===== config.mk =====
export PLATFORM = ihp-sg13g2
export DESIGN_NAME = fifo_rd_packer
export DESIGN_NICKNAME = d
export VERILOG_FILES = /design/src/rtl/packer_pkg.sv /design/src/rtl/packer_out_stage.sv /design/src/rtl/fifo_rd_packer.sv
export SDC_FILE = /design/constraint.sdc
export NUM_CORES = 1
export LEC_CHECK = 0
export BUFFER_PORTS_ARGS = -buffer_cell sg13g2_buf_2
export CAP_MARGIN = 10
export CORE_ASPECT_RATIO = 1.2
export CORE_UTILIZATION = 51
export DETAILED_ROUTE_END_ITERATION = 7
export PLACE_DENSITY = 0.75
export SYNTH_ARGS = -nofsm -noshare
export SYNTH_HDL_FRONTEND = slang
export SYNTH_SLANG_ARGS = --single-unit

===== constraint.sdc =====
create_clock -name clkb -period 1.4 [get_ports clkb]
set_input_delay 0.14 -clock clkb [delete_from_list [all_inputs] [get_ports clkb]]
set_output_delay 0.14 -clock clkb [all_outputs]
set_load 0.01 [all_outputs]

===== src/rtl/packer_pkg.sv =====
// Shared widths and types for the FIFO read-side byte packer.
// The optional flush feature is enabled with PACKER_FLUSH_EN.
package packer_pkg;

   localparam int DEF_DATA_W = 8;
   localparam int DEF_BYTES  = 4;
   localparam int DEF_WORD_W = DEF_DATA_W * DEF_BYTES;
   localparam int DEF_CNT_W  = $clog2(DEF_BYTES) + 1;

   typedef logic [DEF_DATA_W-1:0] pk_byte_t;
   typedef logic [DEF_WORD_W-1:0] pk_word_t;
   typedef logic [DEF_CNT_W-1:0]  pk_cnt_t;

   // Where a word entering the output register comes from this cycle.
   typedef enum logic [1:0] {
      LOAD_NONE,
      LOAD_DIRECT,
      LOAD_ASM
   } load_src_e;

endpackage


===== src/rtl/packer_out_stage.sv =====
// One-word valid/ready holding register; knows nothing about the FIFO.
module packer_out_stage
   import packer_pkg::*;
#(
   parameter int WORD_W = DEF_WORD_W,
   parameter int CNT_W  = DEF_CNT_W
) (
   input  logic              clkb,
   input  logic              resetb_clkb,
   input  logic              load,
   input  logic [WORD_W-1:0] load_data,
   input  logic [CNT_W-1:0]  load_bytes,
   input  logic              word_ready,
   output logic              word_valid,
   output logic [WORD_W-1:0] word_data,
   output logic [CNT_W-1:0]  word_bytes,
   output logic              free
);

   // Free when empty, or when the held word drains at this edge.
   assign free = !word_valid || word_ready;

   always_ff @(posedge clkb or negedge resetb_clkb) begin
      if (!resetb_clkb) begin
         word_valid <= 1'b0;
         word_data  <= '0;
         word_bytes <= '0;
      end else if (load) begin
         word_valid <= 1'b1;
         word_data  <= load_data;
         word_bytes <= load_bytes;
      end else if (word_valid && word_ready) begin
         word_valid <= 1'b0;
      end
   end

endmodule


===== src/rtl/fifo_rd_packer.sv =====
// Pops bytes from the async FIFO read port and packs BYTES of them per output word.
// Define PACKER_FLUSH_EN to add the flush input for emitting partial words.
module fifo_rd_packer
   import packer_pkg::*;
#(
   parameter  int DATA_W = DEF_DATA_W,
   parameter  int BYTES  = DEF_BYTES,
   localparam int WORD_W = DATA_W * BYTES,
   localparam int CNT_W  = $clog2(BYTES) + 1
) (
   input  logic              clkb,
   input  logic              resetb_clkb,
   input  logic              empty,
   output logic              rd,
   input  logic [DATA_W-1:0] dout_clkb,
   output logic              word_valid,
   input  logic              word_ready,
   output logic [WORD_W-1:0] word_data,
   output logic [CNT_W-1:0]  word_bytes
`ifdef PACKER_FLUSH_EN
   ,
   input  logic              flush
`endif
);

   localparam logic [CNT_W-1:0] FULL = CNT_W'(BYTES);
   localparam logic [CNT_W-1:0] LAST = CNT_W'(BYTES - 1);

   logic [CNT_W-1:0]  cnt;
   logic              pend;
   logic              flush_req;
   logic [DATA_W-1:0] asm_buf [BYTES];
   logic [CNT_W:0]    in_flight;
   logic              out_free;
   logic              load;
   logic [WORD_W-1:0] load_data;
   logic [CNT_W-1:0]  load_bytes;
   load_src_e         load_src;

   // Never pop more than the assembly buffer can take, counting the byte in flight.
   assign in_flight = {1'b0, cnt} + (CNT_W+1)'(pend);
   assign rd = resetb_clkb && !empty && (in_flight < (CNT_W+1)'(BYTES)) && !flush_req;

   // A full or flushed buffer moves out only once no byte is still landing.
   always_comb begin
      load_src = LOAD_NONE;
      if (pend && cnt == LAST && out_free) begin
         load_src = LOAD_DIRECT;
      end else if (!pend && out_free && (cnt == FULL || (flush_req && cnt != '0))) begin
         load_src = LOAD_ASM;
      end
   end

   assign load = (load_src != LOAD_NONE);

   // Lanes at or above cnt are stale leftovers and must read as zero.
   always_comb begin
      load_data = '0;
      for (int i = 0; i < BYTES; i++) begin
         if (CNT_W'(i) < cnt) begin
            load_data[i*DATA_W +: DATA_W] = asm_buf[i];
         end
      end
      if (load_src == LOAD_DIRECT) begin
         load_data[WORD_W-1 -: DATA_W] = dout_clkb;
      end
      load_bytes = (load_src == LOAD_DIRECT) ? FULL : cnt;
   end

   always_ff @(posedge clkb or negedge resetb_clkb) begin
      if (!resetb_clkb) begin
         cnt  <= '0;
         pend <= 1'b0;
         for (int i = 0; i < BYTES; i++) begin
            asm_buf[i] <= '0;
         end
      end else begin
         pend <= rd;
         if (load) begin
            cnt <= '0;
         end else if (pend) begin
            asm_buf[cnt[CNT_W-2:0]] <= dout_clkb;
            cnt                     <= cnt + 1'b1;
         end
      end
   end

`ifdef PACKER_FLUSH_EN
   always_ff @(posedge clkb or negedge resetb_clkb) begin
      if (!resetb_clkb) begin
         flush_req <= 1'b0;
      end else if (flush) begin
         flush_req <= 1'b1;
      end else if (flush_req && !pend && (cnt == '0 || load_src == LOAD_ASM)) begin
         flush_req <= 1'b0;
      end
   end
`else
   assign flush_req = 1'b0;
`endif

   packer_out_stage #(
      .WORD_W (WORD_W),
      .CNT_W  (CNT_W)
   ) u_out (
      .clkb        (clkb),
      .resetb_clkb (resetb_clkb),
      .load        (load),
      .load_data   (load_data),
      .load_bytes  (load_bytes),
      .word_ready  (word_ready),
      .word_valid  (word_valid),
      .word_data   (word_data),
      .word_bytes  (word_bytes),
      .free        (out_free)
   );

endmodule

===== ihp-sg13g2_excerpts/config.mk =====
# From ihp-sg13g2/config.mk (excerpt)
# The design's config.mk overrides what is set with ?=.
export DONT_USE_CELLS += \
sg13g2_lgcp_1 \
sg13g2_sighold \
sg13g2_slgcp_1 \
sg13g2_dfrbp_2
export CORE_MARGIN ?= 17.5
export PLACE_DENSITY ?= 0.65
export MIN_ROUTING_LAYER    ?= Metal2
export MAX_ROUTING_LAYER    ?= Metal5

===== ihp-sg13g2_excerpts/tech.lef =====
# From ihp-sg13g2/lef/sg13g2_tech.lef (excerpt)
LAYER Metal1
  TYPE ROUTING ;
  DIRECTION HORIZONTAL ;
  PITCH 0.42 ;
  WIDTH 0.16 ;
END Metal1
LAYER Metal2
  TYPE ROUTING ;
  DIRECTION VERTICAL ;
  PITCH 0.48 ;
  WIDTH 0.20 ;
END Metal2
LAYER Metal3
  TYPE ROUTING ;
  DIRECTION HORIZONTAL ;
  PITCH 0.42 ;
  WIDTH 0.20 ;
END Metal3
LAYER Metal4
  TYPE ROUTING ;
  DIRECTION VERTICAL ;
  PITCH 0.48 ;
  WIDTH 0.20 ;
END Metal4
LAYER Metal5
  TYPE ROUTING ;
  DIRECTION HORIZONTAL ;
  PITCH 0.42 ;
  WIDTH 0.20 ;
END Metal5
# From ihp-sg13g2/lef/sg13g2_stdcell.lef (excerpt)
SITE CoreSite
  CLASS CORE ;
  SIZE 0.48 BY 3.78 ;
END CoreSite

===== ihp-sg13g2_excerpts/setRC.tcl =====
# From ihp-sg13g2/setRC.tcl (excerpt)
# Resistance in kohm and capacitance in pF, per um of wire. Final timing uses extracted values instead.
set_layer_rc -layer Metal2 -resistance 2.53519E-03 -capacitance 1.69121E-04
set_layer_rc -layer Metal3 -resistance 1.54329E-03 -capacitance 1.82832E-04
set_layer_rc -layer Metal4 -resistance 6.31424E-04 -capacitance 1.66454E-04
set_layer_rc -layer Metal5 -resistance 6.84051E-04 -capacitance 8.57431E-05
set_wire_rc -signal -resistance 2.07259E-03 -capacitance 1.73072E-04
set_wire_rc -clock -resistance 2.48603E-03 -capacitance 1.44812E-04

===== ihp-sg13g2_excerpts/cells.lib =====
/* An excerpt, not the whole library; the values are those that the flow read. Cells: for some kinds
   of gate, the type with the most instances after synthesis. It also covers part of the worst setup
   path after synthesis. Some of that path's arcs have their delay table, in full. Of an arc's
   conditions, only those that set its delay on the path are kept. Further tables are examples, with
   their first few index points only. Everything else is left out. */
/* ihp-sg13g2/lib/sg13g2_stdcell_typ_1p20V_25C.lib */
library (sg13g2_stdcell_typ_1p20V_25C) {
  delay_model : table_lookup;
  capacitive_load_unit (1,pf);
  leakage_power_unit : "1pW";
  time_unit : "1ns";
  voltage_unit : "1V";
  nom_temperature : 25;
  nom_voltage : 1.2;
  operating_conditions (sg13g2_stdcell_typ_1p20V_25C) {
    process : 1;
    temperature : 25;
    voltage : 1.2;
  }
  power_lut_template (POWER_7x7ds1) {
    variable_1 : input_transition_time;
    variable_2 : total_output_net_capacitance;
  }
  lu_table_template (TIMING_DELAY_7x7ds1) {
    variable_1 : input_net_transition;
    variable_2 : total_output_net_capacitance;
  }
  power_lut_template (passive_POWER_7x1ds1) {
    variable_1 : input_transition_time;
  }
  cell (sg13g2_and3_2) {
    area : 12.7008;
    pin (X) {
      direction : "output";
      function : "(A*B*C)";
      timing () {
        related_pin : "B";
        timing_sense : positive_unate;
        timing_type : combinational;
        cell_rise (TIMING_DELAY_7x7ds1) {
          index_1 ("0.0186, 0.0966, 0.174, 0.3294, 0.6408, 1.263, 2.5074");
          index_2 ("0.001, 0.0468, 0.078, 0.1296, 0.216, 0.36, 0.6");
          values ( \
            "0.121094, 0.210044, 0.255274, 0.32805, 0.448608, 0.648675, 0.982184", \
            "0.153584, 0.242931, 0.288392, 0.361214, 0.481827, 0.681967, 1.01656", \
            "0.179479, 0.270298, 0.315952, 0.388795, 0.509439, 0.709676, 1.04321", \
            "0.220003, 0.314374, 0.360346, 0.433504, 0.554166, 0.754666, 1.08818", \
            "0.280307, 0.381701, 0.428512, 0.500585, 0.62096, 0.820976, 1.15489", \
            "0.364509, 0.480918, 0.528895, 0.600924, 0.720674, 0.920686, 1.25366", \
            "0.480071, 0.618376, 0.672422, 0.747682, 0.869313, 1.06818, 1.39952" \
          );
        }
      }
    }
    pin (A) {
      direction : "input";
      capacitance : 0.00255446;
    }
    pin (B) {
      direction : "input";
      capacitance : 0.00252396;
    }
    pin (C) {
      direction : "input";
      capacitance : 0.00252784;
    }
  }
  cell (sg13g2_buf_16) {
    area : 45.36;
    pin (X) {
      direction : "output";
      function : "A";
      timing () {
        related_pin : "A";
        timing_sense : positive_unate;
        timing_type : combinational;
        cell_rise (TIMING_DELAY_7x7ds1) {
          index_1 ("0.0186, 0.0966, 0.174, 0.3294, 0.6408, 1.263, 2.5074");
          index_2 ("0.001, 0.3744, 0.624, 1.0368, 1.728, 2.88, 4.8");
          values ( \
            "0.0559696, 0.129942, 0.174003, 0.246122, 0.366899, 0.567565, 0.901839", \
            "0.09361, 0.168776, 0.212744, 0.284899, 0.405533, 0.606663, 0.940961", \
            "0.118026, 0.195208, 0.238981, 0.311206, 0.431669, 0.632459, 0.966917", \
            "0.153532, 0.234971, 0.278392, 0.350112, 0.470125, 0.670778, 1.00496", \
            "0.20233, 0.294003, 0.336776, 0.408536, 0.527923, 0.72739, 1.06152", \
            "0.267844, 0.375442, 0.419163, 0.490642, 0.60992, 0.808407, 1.14129", \
            "0.357741, 0.487835, 0.534002, 0.609052, 0.728364, 0.926306, 1.25873" \
          );
        }
      }
    }
    pin (A) {
      direction : "input";
      capacitance : 0.0170499;
    }
  }
  cell (sg13g2_dfrbpq_1) {
    area : 48.9888;
    cell_leakage_power : 510.516;
    pin (Q) {
      direction : "output";
      function : "IQ";
    }
    pin (CLK) {
      direction : "input";
      capacitance : 0.00276968;
      internal_power () {
        rise_power (passive_POWER_7x1ds1) {
          index_1 ("0.0186, 0.0966");
          values ( \
            "0.0110468, 0.0106605" \
          );
        }
      }
    }
    pin (D) {
      direction : "input";
      capacitance : 0.00141962;
    }
    pin (RESET_B) {
      direction : "input";
      capacitance : 0.00508666;
    }
    ff (IQ,IQN) {
      clear : "RESET_B'";
      clocked_on : "CLK";
      next_state : "D";
    }
  }
  cell (sg13g2_inv_1) {
    area : 5.4432;
    cell_leakage_power : 63.0032;
    pin (Y) {
      direction : "output";
      function : "!(A)";
    }
    pin (A) {
      direction : "input";
      capacitance : 0.00286745;
    }
  }
  cell (sg13g2_mux2_1) {
    area : 18.144;
    cell_leakage_power : 246.339;
    pin (X) {
      direction : "output";
      function : "(!S*A0)+(S*A1)";
      timing () {
        related_pin : "S";
        timing_sense : negative_unate;
        timing_type : combinational;
        when : "(A0 * !A1)";
        cell_fall (TIMING_DELAY_7x7ds1) {
          index_1 ("0.0186, 0.0966, 0.174, 0.3294, 0.6408, 1.263, 2.5074");
          index_2 ("0.001, 0.0234, 0.039, 0.0648, 0.108, 0.18, 0.3");
          values ( \
            "0.138607, 0.204684, 0.240811, 0.299048, 0.395457, 0.555442, 0.821987", \
            "0.171992, 0.237997, 0.274246, 0.332492, 0.428918, 0.58914, 0.855724", \
            "0.193266, 0.259153, 0.295551, 0.353757, 0.450214, 0.610351, 0.876965", \
            "0.223782, 0.289763, 0.326061, 0.384371, 0.480781, 0.640974, 0.90745", \
            "0.268417, 0.334422, 0.370815, 0.429111, 0.525507, 0.685743, 0.952196", \
            "0.330238, 0.396961, 0.433315, 0.491585, 0.588106, 0.748273, 1.01484", \
            "0.412935, 0.481315, 0.517845, 0.576458, 0.672935, 0.833431, 1.0999" \
          );
        }
      }
      internal_power () {
        related_pin : "S";
        rise_power (POWER_7x7ds1) {
          index_1 ("0.0186, 0.0966");
          index_2 ("0.001, 0.0234");
          values ( \
            "0.00907677, 0.00945737", \
            "0.00898543, 0.00934673" \
          );
        }
      }
    }
    pin (A0) {
      direction : "input";
      capacitance : 0.00278055;
    }
    pin (A1) {
      direction : "input";
      capacitance : 0.00288461;
    }
    pin (S) {
      direction : "input";
      capacitance : 0.00505031;
    }
  }
  cell (sg13g2_nor2b_1) {
    area : 9.072;
    cell_leakage_power : 130.258;
    pin (Y) {
      direction : "output";
      function : "!(A+!B_N)";
    }
    pin (A) {
      direction : "input";
      capacitance : 0.00292348;
    }
    pin (B_N) {
      direction : "input";
      capacitance : 0.00226593;
    }
  }
  cell (sg13g2_o21ai_1) {
    area : 9.072;
    cell_leakage_power : 126.64;
    pin (Y) {
      direction : "output";
      function : "!((A1+A2)*B1)";
    }
    pin (A1) {
      direction : "input";
      capacitance : 0.00337155;
    }
    pin (A2) {
      direction : "input";
      capacitance : 0.0033406;
    }
    pin (B1) {
      direction : "input";
      capacitance : 0.00320963;
    }
  }
}

# [Word level (Yosys, flattened, before mapping)]
# Cells that the tools add are included.
[op_classes] add_sub_neg=2 eq_ne=3 n_bitwise=2 n_mux=15 order_cmp=7 reduce_logical=16
[ops] op="8-bit two-way mux" n=6
[ops] op="32-bit bitwise mux" n=1
[ops] op="8-bit demux with 2-bit select" n=1
[ops] op="3-bit two-way mux" n=3
[ops] op="1-bit logical AND" n=8
[ops] op="1-bit by 3-bit less-than comparator with 1-bit output, first input constant" n=2
[ops] op="2-bit by 3-bit less-than comparator with 1-bit output, first input constant" n=2
[ops] op="2-bit nonzero test" n=3
[ops] op="3-bit by 1-bit adder with 4-bit output" n=1
[ops] op="4-bit by 3-bit less-than comparator with 1-bit output, second input constant" n=1
[ops] op="2-bit two-way mux" n=2
[ops] op="3-bit by 1-bit adder with 3-bit output, second input constant" n=1
[ops] op="3-bit by 2-bit equality test with 1-bit output, second input constant" n=1
[ops] op="3-bit equality test, second input constant" n=1
[ops] op="3-bit greater-or-equal comparator, second input constant" n=1
[ops] op="1-bit zero test" n=3
[ops] op="3-bit by 1-bit less-than comparator with 1-bit output, second input constant" n=1
[ops] op="2-bit inverter with 3-bit output" n=1
[ops] op="2-bit by 1-bit equality test with 1-bit output, second input constant" n=1
[ops] op="1-bit two-way mux" n=2
[ops] op="2-bit AND reduction" n=1
[ops] op="1-bit logical OR" n=1
[ops] op="1-bit inverter" n=1
[totals] elab_cells=54 regBits=72 out_inout_bits=37 input_bits=12

# [Longest topological paths before layout]
[logic_depth] ltp_word=9 depth_mapped=7 depth_no_buf=4

# [Cells and area by module]
# From an unflattened synthesis, not the netlist that was laid out.
[hier_totals] cells_unflattened=220 hier_area_um2=5699.0
[modules_own_cells] mod="fifo_rd_packer" cells_each=143 seq_area_each_um2=1763.6 n_inst=1 area_each_um2=3089.9
[modules_own_cells] mod="packer_out_stage" cells_each=77 seq_area_each_um2=1763.6 n_inst=1 area_each_um2=2609.1

# [Worst setup path after synthesis]
# OpenSTA, ideal clock, no wires.
[synth_timing] path_kind="reg-to-reg" start="register cnt[1]" end="register u_out.word_data[0]" stages_incl_launch_ff=8 t_arrival_ns=0.899 setup_ns=0.122 path_slack_ns=0.379 synth_period_minus_slack_ns=1.021 path_cell_list="dfrbpq_1 > buf_16 > and3_2 > nand2b_2 > a21oi_2 > buf_8 > buf_16 > mux2_1"
[synth_via] elab_chain_len=5
[synth_rtl] item="start: declaration" line_no="fifo_rd_packer.sv:29" rtl="logic [CNT_W-1:0] cnt;"
[synth_rtl] item="start signal: assignment" line_no="fifo_rd_packer.sv:83" rtl="cnt <= cnt + 1'b1;"
[synth_rtl] item="3-bit equality test / 3-bit by 2-bit equality test with 1-bit output (equally long branches)" line_no="fifo_rd_packer.sv:49, fifo_rd_packer.sv:47"
[synth_rtl] item="1-bit logical AND, on equally long branches" line_no="fifo_rd_packer.sv:49, fifo_rd_packer.sv:47"
[synth_rtl] item="2-bit two-way mux / 1-bit logical AND (equally long branches)" line_no="fifo_rd_packer.sv:49, fifo_rd_packer.sv:47"
[synth_rtl] item="2-bit two-way mux" line_no="fifo_rd_packer.sv:47" rtl="if (pend && cnt == LAST && out_free) begin"
[synth_rtl] item="2-bit nonzero test" line_no="fifo_rd_packer.sv:54" rtl="assign load = (load_src != LOAD_NONE);"
[synth_rtl] item="end signal: assignment" line_no="packer_out_stage.sv:30" rtl="word_data <= load_data;"
[synth_rtl] item="end: declaration" line_no="packer_out_stage.sv:15" rtl="output logic [WORD_W-1:0] word_data,"
# Parallel ways exist; a longest one is shown, timed or not.
# A chain may end at the register's enable or synchronous reset.

# [Worst setup path in the final report]
[layout_timing] start="register pend" end="register u_out.word_data[31]"
[layout_via] elab_chain_len=7
[layout_rtl] item="start: declaration" line_no="fifo_rd_packer.sv:30" rtl="logic pend;"
[layout_rtl] item="start signal: assignment" line_no="fifo_rd_packer.sv:78" rtl="pend <= rd;"
[layout_rtl] item="1-bit zero test" line_no="fifo_rd_packer.sv:49" rtl="end else if (!pend && out_free && (cnt == FULL || (flush_req && cnt != '0))) begin"
[layout_rtl] item="1-bit logical AND (2 in a row)" line_no="fifo_rd_packer.sv:49"
[layout_rtl] item="2-bit two-way mux" line_no="fifo_rd_packer.sv:49"
[layout_rtl] item="2-bit two-way mux *" line_no="fifo_rd_packer.sv:47"
[layout_rtl] item="2-bit by 1-bit equality test with 1-bit output" line_no="fifo_rd_packer.sv:64" rtl="if (load_src == LOAD_DIRECT) begin"
[layout_rtl] item="8-bit two-way mux" line_no="fifo_rd_packer.sv:64"
# Every way passes the cells marked *; elsewhere a longest branch is shown, timed or not.

# [Use of the excerpt's cells after synthesis]
[synth_cell_usage] cell="dfrbpq_1" n=72 total_area_um2=3527.2
[synth_cell_usage] cell="mux2_1" n=56 total_area_um2=1016.1
[synth_cell_usage] cell="nor2b_1" n=26 total_area_um2=235.9
[synth_cell_usage] cell="o21ai_1" n=9 total_area_um2=81.6
[synth_cell_usage] cell="inv_1" n=9 total_area_um2=49.0
[synth_cell_usage] cell="buf_16" n=3 total_area_um2=136.1
[synth_cell_usage] cell="and3_2" n=1 total_area_um2=12.7
[synth_cell_usage] cell="other types (22)" n=39 total_area_um2=473.3
[synth_cell_usage] cell="all cells" n=215 total_area_um2=5531.8

# [Cell delays on the worst setup path before layout]
# OpenSTA, ideal clock, no wires.
[synth_launch] path_kind="reg-to-reg" launch_clk_at_ns=0.0000
[synth_arcs] cell="dfrbpq_1" pins="CLK->Q" edge_in_out="rise->rise" in_slew_ns=0.0000 fanout=1 load_cap_pF=0.0173 cell_delay_ns=0.1948
[synth_arcs] cell="buf_16" pins="A->X" edge_in_out="rise->rise" in_slew_ns=0.0798 fanout=10 load_cap_pF=0.0374 cell_delay_ns=0.0928
[synth_arcs] cell="and3_2" pins="B->X" edge_in_out="rise->rise" in_slew_ns=0.0260 fanout=3 load_cap_pF=0.0119 cell_delay_ns=0.1454
[synth_arcs] cell="nand2b_2" pins="B->Y" edge_in_out="rise->fall" in_slew_ns=0.0510 fanout=2 load_cap_pF=0.0089 cell_delay_ns=0.0552
[synth_arcs] cell="a21oi_2" pins="A1->Y" edge_in_out="fall->rise" in_slew_ns=0.0448 fanout=1 load_cap_pF=0.0087 cell_delay_ns=0.0743
[synth_arcs] cell="buf_8" pins="A->X" edge_in_out="rise->rise" in_slew_ns=0.0668 fanout=10 load_cap_pF=0.0791 cell_delay_ns=0.1101
[synth_arcs] cell="buf_16" pins="A->X" edge_in_out="rise->rise" in_slew_ns=0.0537 fanout=10 load_cap_pF=0.0510 cell_delay_ns=0.0829
[synth_arcs] cell="mux2_1" pins="S->X" edge_in_out="rise->fall" in_slew_ns=0.0281 fanout=1 load_cap_pF=0.0014 cell_delay_ns=0.1439
[synth_capture] t_arrival_ns=0.8995 t_required_ns=1.2780 path_slack_ns=0.3785

==> flow_metrics.py <==
metrics = {
    "outcome": {
        "status": "finished with violations",
        "violations": "fanout limit",
    },
    "timing": {
        "hold_violations": 0,
        "period_needed_ps": 1214,
        "fin_skew_ps": 3.512,
        "tightest_slew_ps": 583.1,
        "rsz0062_at_grt": "no",
        "post-route-period-util": 0.8669,
        "drv_fanout": 1,
        "slew_violations": 0,
        "setup_viol": 0,
        "tns_ps": 0,
        "slew-limit-headroom": 0.7675,
        "fmax_mhz": 823.9,
    },
    "routing": {
        "wl_mm": 8.446,
        "drt-metal2-wl_mm": 4.878,
        "drc": 0,
        "vias": 1752,
        "wire_per_inst_um": 27.87,
        "drt_iter0_drc": 89,
        "viasPerCell": 5.782,
        "drt.antenna.violating_nets": 0,
        "firstDrtPassIters": 4,
        "dr_wl_metal3_mm": 3.499,
        "metal4_length_um": 68,
    },
    "clock_tree": {
        "clockBufferDepth": 2,
        "numCtsBuffers": 17,
        "tritoncts": "built",
        "cts_root_buf": "buf_4",
        "postCtsSetupBuffers": 0,
        "htreeDepth": 4,
        "insertion_delay_ps": 330,
        "clkTransAtPathRegs_ps": 30,
        "clock-sinks": 72,
    },
    "synthesis": {
        "yosysUniqueCellTypes": 29,
        "synth_top_area_share": 0.6376,
        "ys_ff_latch": 72,
        "synthFlopType": "dfrbpq_1",
        "synthTopCellsByCount": "dfrbpq_1 (72), mux2_1 (56), nor2b_1 (26)",
        "synth_area_leader_cell": "dfrbpq_1",
        "avgSynthCellArea_um2": 25.73,
        "syn-num-nets": 227,
        "ys_warn_count": 1,
        "synth_cells": 215,
        "netlist_area_um2": 5532,
        "synth_most_common_cell": "dfrbpq_1",
        "synth_seq_area_share": 0.6376,
        "netlist_top_cells_area": "dfrbpq_1 (64%), mux2_1 (18%), nor2b_1 (4.3%)",
    },
    "die": {
        "dieArea_um2": 19390,
        "start_util": 0.5337,
        "core_area_um2": 10370,
        "fp.dieW_um": 130.1,
        "die_h_um": 149.1,
        "tap_cells": 0,
        "fp-row-count": 29,
        "ios": 49,
    },
    "critical_path": {
        "critPathKind": "register to register",
        "cp_max_fo": 8,
        "reg2regPathDepth": 6,
        "worst_setup_path_start_kind": "register",
        "crit_required_ps": 1610,
        "end_kind": "register",
        "cp_data_arrival_time_ps": 1420,
    },
    "placement": {
        "place_area_um2": 5899,
        "port_buffers": 48,
        "gp_congestion": 0.4662,
        "dpl.hpwl_mm": 6.229,
    },
    "layout": {
        "diodes": 0,
        "nets": 309,
        "drive_gt1_frac": 0.2508,
        "final_area_um2": 6350,
        "syn_to_final_growth_pct": 14.79,
    },
    "global_routing": {
        "grt_max_degree": 17,
        "grt_pass1_vias": 1947,
        "grt_util_all_layers": 0.06562,
        "grt-ovfl-total": 0,
        "grt_pass1_wl_mm": 13.43,
        "grt_antenna_before_repair": 0,
    },
    "pwr": {
        "ir_drop_mv": 7.176,
        "leakage_nw": 295.3,
        "power_density_nw_per_um2": 1149,
    },
    "flow_run": {
        "cap_violations": 0,
    },
    "min_path": {
        "hold_class": "primary input to asynchronous set/reset pin",
    },
}
## worst paths after layout
kind                                                 start                              end  slack, ps
min                                            resetb_clkb     u_out.word_valid$_DFFE_PN0P_         40
max                                         pend$_DFF_PN0_  u_out.word_data[31]$_DFFE_PN0P_        190
min in group clkb                             dout_clkb[0]           asm_buf[8]$_DFFE_PN0P_         40
max reg2reg                                 pend$_DFF_PN0_  u_out.word_data[31]$_DFFE_PN0P_        190
min reg2reg                u_out.word_bytes[0]$_DFFE_PN0P_  u_out.word_bytes[0]$_DFFE_PN0P_        270
max in group asynchronous                      resetb_clkb          asm_buf[25]$_DFFE_PN0P_        830
## flip-flops by register name (all words and copies together) (netlist names)
name / cells
u_out.word_valid: 1
u_out.word_data: 32
cnt: 3
asm_buf: 32
u_out.word_bytes: 3
pend: 1
## metal layers
layer   global-route usage  up-vias  part of all wire
Metal3             0.09639       12              0.41
Metal4                   0        0            0.0081
Metal1                   -      976                 -
Metal2              0.1781      764              0.58
Metal5                   0        -                 0
## worst max-delay path: stages (launching register included)
cell      delay [ps]
dfrbpq_1         270
and3_2           200
nand2b_2          70
a21oi_2           70
buf_1            210
buf_1            180
o21ai_1           80
## layout by cell type (no fill, tap or decap), types with 2 or more instances in the layout
cell type	synthesis	final
buf_2	1	50
nand2_1	2	2
buf_8	4	16
nand3b_1	2	2
nor2b_1	26	26
buf_1	3	22
inv_1	9	17
a21oi_1	2	2
buf_4	0	2
dfrbpq_1	72	72
o21ai_1	9	9
mux2_1	56	56
a22oi_1	8	8
or2_1	3	3
## repair_timing
| item | in CTS | in global routing |
|---|---|---|
| hold buffers | 1 | 0 |
| resized for setup | 0 | 0 |
| endpoints found under the hold margin | 1 | 0 |
## final cells by class
class,count,area (µm²)
clock buffers,17,391.9
clock inverters,8,43.55
fillers,500,4015
inverters,9,48.99
multi-input cells,123,1695
flip-flops and latches,72,3527
repair buffers,74,644.1
## report_power, final
part | total [mW] | switching [mW] | internal (mW)
combinational | 1.60 | 0.642 | 0.958
clock | 1.42 | 0.539 | 0.877
sequential | 4.28 | 0.298 | 3.98
total | 7.30 | 1.48 | 5.82
## logic make-up (layout without fill, tap and decap cells)
kind of cell / count (synthesis) / count (layout) / share of synthesized area
buf+inv: 20 / 108 / 0.05609
compound gates: 20 / 20 / 0.03635
xor+xnor: 2 / 2 / 0.005248
mux: 56 / 56 / 0.1837
simple gates: 45 / 45 / 0.08101
flops: 72 / 72 / 0.6376
## metrics by stage
step | utilization | instances | power [mW] | worst slack (ps) | hold WS [ps]
floorplan | - | 215 | 5.493 | 378.5 | 233.1
global placement | 0.5691 | 277 | 5.888 | 227.2 | 264.9
detailed placement | 0.5691 | 277 | 5.937 | 193.1 | 267.5
CTS | 0.6126 | 303 | 7.374 | 185.9 | 30.40
global route | 0.6126 | 303 | 7.678 | 47.57 | 15.63
finish | 0.6126 | 303 | 7.296 | 186.3 | 37.95
Power figures use the tool's default switching activity.
